## src/rtl/tx_multirate_pkg.sv

```systemverilog
// Shared types and rate lookup for the multi-rate load-modulation transmitter.
package tx_multirate_pkg;

  // Bit rate selector: ETU length is 128/64/32/16 carrier clocks
  typedef enum logic [1:0] {
    RATE_FC128 = 2'd0,
    RATE_FC64  = 2'd1,
    RATE_FC32  = 2'd2,
    RATE_FC16  = 2'd3
  } rate_t;

  // Frame sequencer states
  typedef enum logic [1:0] {
    ST_IDLE = 2'd0,
    ST_SOC  = 2'd1,
    ST_DATA = 2'd2,
    ST_EOC  = 2'd3
  } state_t;

  // Carrier clocks per elementary time unit for a given rate
  function automatic logic [7:0] etu_cycles(rate_t rate);
    case (rate)
      RATE_FC128: return 8'd128;
      RATE_FC64:  return 8'd64;
      RATE_FC32:  return 8'd32;
      default:    return 8'd16;
    endcase
  endfunction

endpackage

```

## src/rtl/tx_multirate_bit_timer.sv

```systemverilog
// ETU/half-ETU timing and subcarrier generation for the latched bit rate.
module tx_bit_timer
  import tx_multirate_pkg::*;
#(
  parameter int SC_HALF = 8
) (
  input  logic       clk,
  input  logic       rst,
  input  logic       active,
  input  logic [1:0] rate,
  output logic       first_half,
  output logic       etu_end,
  output logic       sc
);

  localparam int SCW = (SC_HALF > 1) ? $clog2(SC_HALF) : 1;

  logic [7:0]     etu_len;
  logic [6:0]     etu_last;
  logic [6:0]     half_last;
  logic [6:0]     cnt;
  logic [SCW-1:0] sc_cnt;
  logic           sc_low;
  logic           half_end;

  assign etu_len    = etu_cycles(rate_t'(rate));
  assign etu_last   = etu_len[6:0] - 7'd1;
  assign half_last  = etu_len[7:1] - 7'd1;
  assign etu_end    = active && (cnt == etu_last);
  assign half_end   = active && ((cnt == half_last) || (cnt == etu_last));
  assign first_half = (cnt <= half_last);
  assign sc         = active && !sc_low;

  // Position within the current ETU; parked at zero while no frame is running
  always_ff @(posedge clk or posedge rst) begin
    if (rst) begin
      cnt <= '0;
    end else if (!active || etu_end) begin
      cnt <= '0;
    end else begin
      cnt <= cnt + 7'd1;
    end
  end

  // Subcarrier phase, restarted high at every half-ETU boundary
  always_ff @(posedge clk or posedge rst) begin
    if (rst) begin
      sc_cnt <= '0;
      sc_low <= 1'b0;
    end else if (!active || half_end) begin
      sc_cnt <= '0;
      sc_low <= 1'b0;
    end else if (sc_cnt == SCW'(SC_HALF - 1)) begin
      sc_cnt <= '0;
      sc_low <= !sc_low;
    end else begin
      sc_cnt <= sc_cnt + SCW'(1);
    end
  end

endmodule

```

## src/rtl/tx_multirate.sv

```systemverilog
// Manchester/subcarrier load-modulation transmitter with selectable bit rate.
module tx_multirate
  import tx_multirate_pkg::*;
#(
  parameter int DATA_WIDTH = 8,
  parameter int SC_HALF    = 8
) (
  input  logic                               clk,
  input  logic                               rst,
  input  logic [1:0]                         rate_sel,
  input  logic [DATA_WIDTH-1:0]              data,
  input  logic                               data_valid,
  input  logic                               data_last,
  input  logic [$clog2(DATA_WIDTH+1)-1:0]    data_bits,
  output logic                               data_ready,
  output logic                               tx_out,
  output logic                               busy,
  output logic                               underrun
);

  localparam int BW = $clog2(DATA_WIDTH + 1);

  state_t                state;
  state_t                next_state;
  logic [1:0]            rate_q;
  logic [DATA_WIDTH-1:0] hold_data;
  logic [DATA_WIDTH-1:0] shift;
  logic [BW-1:0]         hold_bits;
  logic [BW-1:0]         cur_bits;
  logic [BW-1:0]         bit_idx;
  logic                  hold_last;
  logic                  hold_full;
  logic                  cur_last;
  logic                  last_seen;
  logic                  ready_en;
  logic                  first_half;
  logic                  etu_end;
  logic                  sc;
  logic                  accept;
  logic                  last_bit;
  logic                  reload;

  tx_bit_timer #(
    .SC_HALF(SC_HALF)
  ) u_timer (
    .clk       (clk),
    .rst       (rst),
    .active    (busy),
    .rate      (rate_q),
    .first_half(first_half),
    .etu_end   (etu_end),
    .sc        (sc)
  );

  assign busy       = (state != ST_IDLE);
  assign last_bit   = (bit_idx == cur_bits - BW'(1));
  assign underrun   = (state == ST_DATA) && etu_end && last_bit && !cur_last && !hold_full;
  assign reload     = etu_end && ((state == ST_SOC) ||
                      ((state == ST_DATA) && last_bit && !cur_last && hold_full));
  assign data_ready = ready_en && !hold_full && !last_seen && (state != ST_EOC) && !underrun;
  assign accept     = data_valid && data_ready;

  // State register; reset abandons any frame without an EOC
  always_ff @(posedge clk or posedge rst) begin
    if (rst) begin
      state <= ST_IDLE;
    end else begin
      state <= next_state;
    end
  end

  // Frame sequencing and Manchester/subcarrier output gating
  always_comb begin
    next_state = state;
    tx_out     = 1'b0;
    case (state)
      ST_IDLE: begin
        if (accept) next_state = ST_SOC;
      end
      ST_SOC: begin
        tx_out = sc && first_half;
        if (etu_end) next_state = ST_DATA;
      end
      ST_DATA: begin
        tx_out = sc && (shift[0] ? first_half : !first_half);
        if (etu_end && last_bit && (cur_last || !hold_full)) next_state = ST_EOC;
      end
      ST_EOC: begin
        if (etu_end) next_state = ST_IDLE;
      end
      default: next_state = ST_IDLE;
    endcase
  end

  // Holding register, shift register and bit bookkeeping
  always_ff @(posedge clk or posedge rst) begin
    if (rst) begin
      ready_en  <= 1'b0;
      rate_q    <= 2'd0;
      hold_data <= '0;
      hold_bits <= '0;
      hold_last <= 1'b0;
      hold_full <= 1'b0;
      shift     <= '0;
      cur_bits  <= '0;
      cur_last  <= 1'b0;
      bit_idx   <= '0;
      last_seen <= 1'b0;
    end else begin
      ready_en <= 1'b1;
      if (accept) begin
        hold_data <= data;
        hold_bits <= data_last ? data_bits : BW'(DATA_WIDTH);
        hold_last <= data_last;
        hold_full <= 1'b1;
        if (data_last) last_seen <= 1'b1;
        if (state == ST_IDLE) rate_q <= rate_sel;
      end
      if (reload) begin
        shift     <= hold_data;
        cur_bits  <= hold_bits;
        cur_last  <= hold_last;
        bit_idx   <= '0;
        hold_full <= 1'b0;
      end else if ((state == ST_DATA) && etu_end) begin
        shift   <= shift >> 1;
        bit_idx <= bit_idx + BW'(1);
      end
      if ((state == ST_EOC) && etu_end) last_seen <= 1'b0;
    end
  end

endmodule

```

## config.mk

```make
export PLATFORM = asap7
export DESIGN_NAME = tx_multirate
export DESIGN_NICKNAME = d
export VERILOG_FILES = /design/src/rtl/tx_multirate_pkg.sv /design/src/rtl/tx_multirate_bit_timer.sv /design/src/rtl/tx_multirate.sv
export SDC_FILE = /design/constraint.sdc
export NUM_CORES = 1
export LEC_CHECK = 0
export ABC_CLOCK_PERIOD_IN_PS = 460
export CORE_ASPECT_RATIO = 1.75
export CORE_MARGIN = 2
export CORE_UTILIZATION = 55
export CORNER = BC
export CTS_CLUSTER_DIAMETER = 30
export DETAILED_ROUTE_END_ITERATION = 10
export DONT_BUFFER_PORTS = 1
export GPL_ROUTABILITY_DRIVEN = 0
export PLACE_DENSITY_LB_ADDON = 0.3
export SYNTH_ARGS = -nofsm -noshare
export SYNTH_HDL_FRONTEND = slang
export SYNTH_HIERARCHICAL = 1
export SYNTH_MINIMUM_KEEP_SIZE = 0
export SYNTH_SLANG_ARGS = --single-unit
```

## constraint.sdc

```tcl
# times in ps, capacitances in fF
create_clock -name clk -period 460 [get_ports clk]
set_input_delay 23 -clock clk [delete_from_list [all_inputs] [get_ports clk]]
set_output_delay 23 -clock clk [all_outputs]
set_load 1 [all_outputs]
```

==> results of run 1 <==
## worst min path at each step
| stage | end | startpoint | slack (ps) | cells past startpoint |
|---|---|---|---|---|
| 2_1_floorplan | u_timer/cnt[0] | rst | 23 | 1 |
| 3_3_place_gp | u_timer/cnt[1] | rst | 26 | 1 |
| 3_5_place_dp | u_timer/cnt[1] | rst | 27 | 1 |
| 4_1_cts | hold_data[6] | data[6] | 2 | 4 |
| 5_1_grt | hold_data[2] | data[2] | 1 | 4 |
| 6_report | state[0] | data_valid | 2 | 2 |
## flip-flops by register name, summed over array words and instances (netlist names), 2 cells and up
name            flops
u_timer/cnt         7
cur_bits            4
state               2
hold_bits           4
u_timer/sc_cnt      3
rate_q              2
bit_idx             4
hold_data           8
shift               8
## metrics by stage
step / total power [mW] / setup WS (ps) / cells / utilization / cell area (µm²)
after detailed placement: 0.1112 / 106.3 / 383 / 0.6114 / 42.76
after global placement: 0.1110 / 111.2 / 383 / 0.6114 / 42.76
after CTS: 0.1893 / 103.3 / 414 / 0.6458 / 45.17
after floorplan: 0.1108 / 170.5 / 313 / - / 41.77
after global routing: 0.1937 / 92.65 / 414 / 0.6458 / 45.17
final: 0.1880 / 103.1 / 414 / 0.6458 / 45.17
## power by group through the flow
stage                     registers (mW)  clock network (mW)  logic, mW
after floorplan                    0.101                   0     0.0103
after global placement             0.101                   0     0.0104
after detailed placement           0.101                   0     0.0105
after CTS                         0.0976              0.0759     0.0158
after global routing              0.0975              0.0791     0.0171
final                             0.0975              0.0744     0.0161
## critical path, stage by stage (launching register included)
cell and delay (ps):
DFFASRHQNx1_ASAP7_75t_R 41, INVx1_ASAP7_75t_R 29, AND3x1_ASAP7_75t_R 26, AOI21x1_ASAP7_75t_R 7, OR3x1_ASAP7_75t_R 38, NOR2x1_ASAP7_75t_R 27, AND3x1_ASAP7_75t_R 37, AND4x1_ASAP7_75t_R 33
AO21x1_ASAP7_75t_R 64, AO22x1_ASAP7_75t_R 34
## per-layer routing
layer	part of all wire	wire length, µm	vias to the layer above	track usage
M4	0.096	64	17	0.02413
M3	0.57	381	127	0.1238
M2	0.30	201	1463	0.08935
M7	0	0	-	0
M1	-	-	966	-
M5	0.027	18	0	0.01758
M6	0	0	0	0
## cells by family after synthesis
family          count (synthesis)  share of synthesized area
compound gates                 56                     0.1905
xor+xnor                       18                    0.07416
other cells                     2                   0.002203
flops                          48                     0.4581
simple gates                   72                     0.1758
buf+inv                        70                    0.09912
## what timing repair did
| item | CTS | global route |
|---|---|---|
| gates resized for setup | 0 | 0 |
| hold buffers | 25 | 0 |
| setup buffers | 0 | 0 |
| endpoints found under the setup margin | 0 | 0 |
| hold endpoints to repair | 27 | 0 |
## area by class of cell
cell class              count  share of cell area
flip-flops and latches     48              0.4028
clock inverters             1            0.001614
well taps                  82             0.05294
tie cells                  49             0.04745
multi-input cells         146              0.3873
inverters                  58             0.05617
clock buffers               5             0.01130
repair buffers             25             0.04035
## layout by cell type, fill, tap and decap left out, types with 2 or more instances in the layout
master and instances:
AND2x2_ASAP7_75t_R 15, AND3x1_ASAP7_75t_R 17, AND4x1_ASAP7_75t_R 6, AND4x2_ASAP7_75t_R 4
AO21x1_ASAP7_75t_R 4, AO221x2_ASAP7_75t_R 5, AO222x2_ASAP7_75t_R 7, AO22x1_ASAP7_75t_R 4
AOI21x1_ASAP7_75t_R 5, AOI22x1_ASAP7_75t_R 10, BUFx2_ASAP7_75t_R 25, BUFx4_ASAP7_75t_R 5
DFFASRHQNx1_ASAP7_75t_R 48, INVx1_ASAP7_75t_R 58, NAND2x1_ASAP7_75t_R 8, NOR2x1_ASAP7_75t_R 5
NOR3x1_ASAP7_75t_R 2, OA21x2_ASAP7_75t_R 11, OA31x2_ASAP7_75t_R 2, OAI21x1_ASAP7_75t_R 3
OR2x2_ASAP7_75t_R 2, OR3x1_ASAP7_75t_R 7, OR4x1_ASAP7_75t_R 2, TIEHIx1_ASAP7_75t_R 49
XNOR2x1_ASAP7_75t_R 3, XNOR2x2_ASAP7_75t_R 7, XOR2x2_ASAP7_75t_R 7
==> out/qor.yml, run 1 <==
clocking:
  clk_latency_ps: 43
  tritoncts: "built"
  htree_levels: 2
  clock_sinks: 48
  numCtsBuffers: 5
  cts.clk_slew.worst_paths_ps: 18
  clk_root_buffer_cell: "BUFx4_ASAP7_75t_R"
  cts-root-to-sink-buffers: 2
drt:
  average_detailed_routed_wire_length_per_instance_um: 1.609
  detail_route.drc_violations: 0
  route.antenna.remaining_nets: 0
  dr.first_iter.drc_count: 50
  routed_via_density: 6.215
  wl_um: 666
  routed-via-count: 2573
  detailed_routing_iteration_count_for_the_pre_antenna_repair_pass: 4
place:
  port-buffer-count: 0
  dp_hpwl_um: 505.5
critical_path:
  critical_path.startpoint: "rate_q[1]"
  rr_endpoint: "hold_bits[0]"
  end_point_of_the_critical_path: "hold_bits[0]"
  timing.reg2reg.setup_slack_ps: 103
  worstPathArrival_ps: 387
  required_ps: 490
  r2r.worst_path.cells: 9
  start_kind: "flop"
  worst_setup_path_end_kind: "flop"
  criticalPathCategory: "reg -> reg"
  cp_max_fo: 15
  timing.rr.start: "rate_q[1]"
floorplan:
  chipWidth_um: 10.42
  die_height_um: 15.24
  fp.dieArea_um2: 158.8
  fp-row-count: 41
  initial_utilization: 0.5679
  core_um2: 69.94
  ioPinCount: 22
timing:
  timing.final.crit_share: 0.7759
  timing.final.crit_period_ps: 356.9
  timing.max_slew.rel_slack: 0.2662
  setup_viol: 0
  skew_ps: 3.271
  max_slew.worst_pin.slew_ps: 234.8
  max_freq_ghz: 2.802
  timing.final.hold_violations: 0
  final.hold.worst_slack_ps: 2.031
  rsz0062_at_grt: "no"
  tns_ps: 0
  slew_violations: 0
yosys:
  leading_post_synthesis_cells_by_cell_area: "DFFASRHQNx1_ASAP7_75t_R 46%, INVx1_ASAP7_75t_R 6.4%, AND3x1_ASAP7_75t_R 3.7%"
  syn_avg_cell_area_um2: 0.1493
  synthesis.instances: 266
  ys_dominant_reg_cell: "DFFASRHQNx1_ASAP7_75t_R"
  synth.ff_latch_count: 48
  synth.yosys.warnings: 33
  synthTopCellsByCount: "58 x INVx1_ASAP7_75t_R, 48 x DFFASRHQNx1_ASAP7_75t_R, 17 x AND3x1_ASAP7_75t_R, 15 x AND2x2_ASAP7_75t_R, 11 x OA21x2_ASAP7_75t_R"
  synth-seq-area-share: 0.4581
  synth_top_area_cell: "DFFASRHQNx1_ASAP7_75t_R"
  post_synth_instance_area_um2: 39.72
  synth.distinct_cells: 39
  async_flop_share: 1.000
  synth.most_common_cell: "INVx1_ASAP7_75t_R"
  synth_largest_type_area_fraction: 0.4581
power:
  p_leak_nw: 22.38
  power_switching_share: 0.3056
  power.share.clock: 0.396
  cellInternalPower_mw: 0.1305
  comb_power_share: 0.086
  power_frac_seq: 0.519
  sw_power_mw: 0.05747
  max-vdd-ir-drop_mv: 1.505
  power_per_cell_area_mw_per_mm2: 4163
layout:
  number_of_filler_cells_placed_in_the_layout: 357
  drive_above_1_share: 0.2952
  areaGrowthSynthToFinish_pct: 13.73
  sequential_cell_area_um2: 18.20
  number_of_nets_in_the_final_layout: 351
  multi_input_comb_area_um2: 17.50
  antennaDiodeCount: 0
flow_run:
  cap_violations: 0
global_routing:
  maximum_number_of_pins_on_one_net_before_global_route_repair: 38
  number_of_global_route_vias_before_repair: 2420
  wire_length_of_the_first_global_routing_pass_um: 1099
  total_congestion_overflow: 0
  track_usage: 0.05273
worst_hold_path:
  hold_crit_path_type: "in -> reg"
status:
  status: "complete, no violations"
No activity file was read; power rests on OpenSTA's default activity.
==> run 2: changes to the inputs <==
--- a/config.mk
+++ b/config.mk
@@ -5,7 +5,7 @@
 export SDC_FILE = /design/constraint.sdc
 export NUM_CORES = 1
 export LEC_CHECK = 0
-export ABC_CLOCK_PERIOD_IN_PS = 460
+export ABC_CLOCK_PERIOD_IN_PS = 330
 export CORE_ASPECT_RATIO = 1.75
 export CORE_MARGIN = 2
 export CORE_UTILIZATION = 55
==> constraint.sdc (replaced) <==
# times in ps, capacitances in fF
create_clock -name clk -period 330 [get_ports clk]
set_input_delay 16.5 -clock clk [delete_from_list [all_inputs] [get_ports clk]]
set_output_delay 16.5 -clock clk [all_outputs]
set_load 1 [all_outputs]
==> out/qor.yml, run 2 (synthesis results as in run 1) <==
status:
  status: "complete, no violations"  # unchanged
timing:
  skew_ps: 2.999  # was 3.271 ps
  timing.final.crit_share: 0.9337
  rsz0062_at_grt: "no"  # unchanged
  setup_viol: 0  # unchanged
  timing.max_slew.rel_slack: 0.2738  # was 0.2662
  final.hold.worst_slack_ps: 1.555  # was 2.031 ps
  tns_ps: 0  # unchanged
  timing.final.hold_violations: 0  # unchanged
  max_slew.worst_pin.slew_ps: 232.4  # was 234.8 ps
  postLayoutSetupSlackWorst_ps: 21.89  # was 103.1 ps
  max_freq_ghz: 3.246
  slew_violations: 0  # unchanged
  timing.final.crit_period_ps: 308.1
layout:
  final_instance_area_um2: 47.09  # was 45.17 µm²
  layout.cells.most_common: "INVx1_ASAP7_75t_R"  # unchanged
  number_of_filler_cells_placed_in_the_layout: 345  # was 357
  layoutNonFillerInstCount: 436  # was 414
  layout.cells.most_common_list: "58 x INVx1_ASAP7_75t_R, 49 x TIEHIx1_ASAP7_75t_R, 48 x DFFASRHQNx1_ASAP7_75t_R"  # unchanged
  drive_above_1_share: 0.3390  # was 0.2952
  layout.core_utilization: 0.6733  # was 0.6458
  areaGrowthSynthToFinish_pct: 18.58  # was 13.73%
  number_of_nets_in_the_final_layout: 371  # was 351
  antennaDiodeCount: 0  # unchanged
  biggestRegsByFlops: "hold_data (8), shift (8), u_timer/cnt (7)"  # unchanged
clocking:
  numCtsBuffers: 5  # unchanged
  clk_root_buffer_cell: "BUFx4_ASAP7_75t_R"  # unchanged
  cts.clk_slew.worst_paths_ps: 20  # was 18 ps
  clock_sinks: 48  # unchanged
  cts-root-to-sink-buffers: 2  # unchanged
  htree_levels: 2  # unchanged
  clk_latency_ps: 44  # was 43 ps
  tritoncts: "built"  # unchanged
power:
  fin_total_pwr_mw: 0.2960  # was 0.1880 mW
  p_leak_nw: 24.40  # was 22.38 nW
  max-vdd-ir-drop_mv: 2.092  # was 1.505 mV
  power_per_cell_area_mw_per_mm2: 6286  # was 4163 mW/mm²
drt:
  dr.first_iter.drc_count: 63  # was 50
  route.antenna.remaining_nets: 0  # unchanged
  routed_via_density: 6.025  # was 6.215
  average_detailed_routed_wire_length_per_instance_um: 1.603  # was 1.609 µm
  wl_um: 699  # was 666 µm
  detail_route.drc_violations: 0  # unchanged
  routed-via-count: 2627  # was 2,573
  detailed_routing_iteration_count_for_the_pre_antenna_repair_pass: 4  # unchanged
floorplan:
  fp.dieArea_um2: 158.8  # unchanged
  die_height_um: 15.24  # unchanged
  chipWidth_um: 10.42  # unchanged
  fp-row-count: 41  # unchanged
  core_um2: 69.94  # unchanged
  initial_utilization: 0.5679  # unchanged
  ioPinCount: 22  # unchanged
critical_path:
  worstPathArrival_ps: 292  # was 387 ps
  criticalPathCategory: "reg -> out"  # was reg -> reg
  required_ps: 314  # was 490 ps
  worst_setup_path_end_kind: "output pin"  # was flop
  start_kind: "flop"  # unchanged
  cp_max_fo: 7  # was 15
global_routing:
  track_usage: 0.05557  # was 0.05273
  total_congestion_overflow: 0  # unchanged
  maximum_number_of_pins_on_one_net_before_global_route_repair: 38  # unchanged
  wire_length_of_the_first_global_routing_pass_um: 1166  # was 1099 µm
  number_of_global_route_vias_before_repair: 2534  # was 2,420
place:
  pre_cts_slack_ps: 36.45  # was 106.3 ps
  placedCellCount: 390  # was 383
  dp_hpwl_um: 518.4  # was 505.5 µm
  port-buffer-count: 0  # unchanged
  placement.cell_area_um2: 43.38  # was 42.76 µm²
worst_hold_path:
  hold_crit_path_type: "in -> reg"  # unchanged
flow_run:
  cap_violations: 0  # unchanged
-- run 2: worst paths after layout --
kind	from	endpoint	slack [ps]	depth (start not counted)
min in group asynchronous	rst	u_timer/cnt[5]	12	5
hold reg to reg	hold_data[4]	hold_data[4]	38	1
setup / recovery	u_timer/cnt[0]	data_ready	22	7
setup reg to reg	u_timer/cnt[0]	hold_data[1]	30	8
max in group asynchronous	rst	bit_idx[0]	275	1
hold / removal	data_last	hold_last	2	4
-- run 2: power by group --
part | internal (mW) | total (mW) | switching [mW]
Sequential | 0.136 | 0.136 | 0.000102
Combinational | 0.00971 | 0.0251 | 0.0154
Clock | 0.0652 | 0.135 | 0.0698
Total | 0.211 | 0.296 | 0.0853
-- run 2: area by class of cell --
cell class / count / area [µm²] / share of cell area
timing repair buffer: 45 / 3.397 / 0.07214
clock buffer: 7 / 0.8602 / 0.01827
tap: 82 / 2.391 / 0.05077
clock inverter: 1 / 0.07290 / 0.001548
sequential: 48 / 18.20 / 0.3864
inverter: 58 / 2.537 / 0.05387
tie: 49 / 2.143 / 0.04551
multi-input combinational: 146 / 17.50 / 0.3715
-- run 2: repair_timing --
item                                    4_1_cts  5_1_grt
gates resized for setup                       0        0
hold endpoints to repair                     28        0
hold buffers                                 37        0
setup buffers                                 1        0
endpoints found under the setup margin        1        0
-- run 2: worst max-delay path, stage by stage, from the launching register on --
cell and delay (ps):
DFFASRHQNx1_ASAP7_75t_R 57, OR4x2_ASAP7_75t_R 43, OR3x1_ASAP7_75t_R 26, NOR2x1_ASAP7_75t_R 19, AND3x1_ASAP7_75t_R 36, AND4x1_ASAP7_75t_R 34
AOI21x1_ASAP7_75t_R 14, BUFx3_ASAP7_75t_R 16
-- run 2: routing by layer --
| layer | global-route usage | vias to the layer above | wire length (µm) |
|---|---|---|---|
| M7 | 0 | - | 0 |
| M6 | 0 | 0 | 0 |
| M5 | 0.01965 | 0 | 26 |
| M4 | 0.02111 | 23 | 59 |
| M3 | 0.1297 | 133 | 392 |
| M2 | 0.09792 | 1464 | 220 |
| M1 | - | 1007 | - |
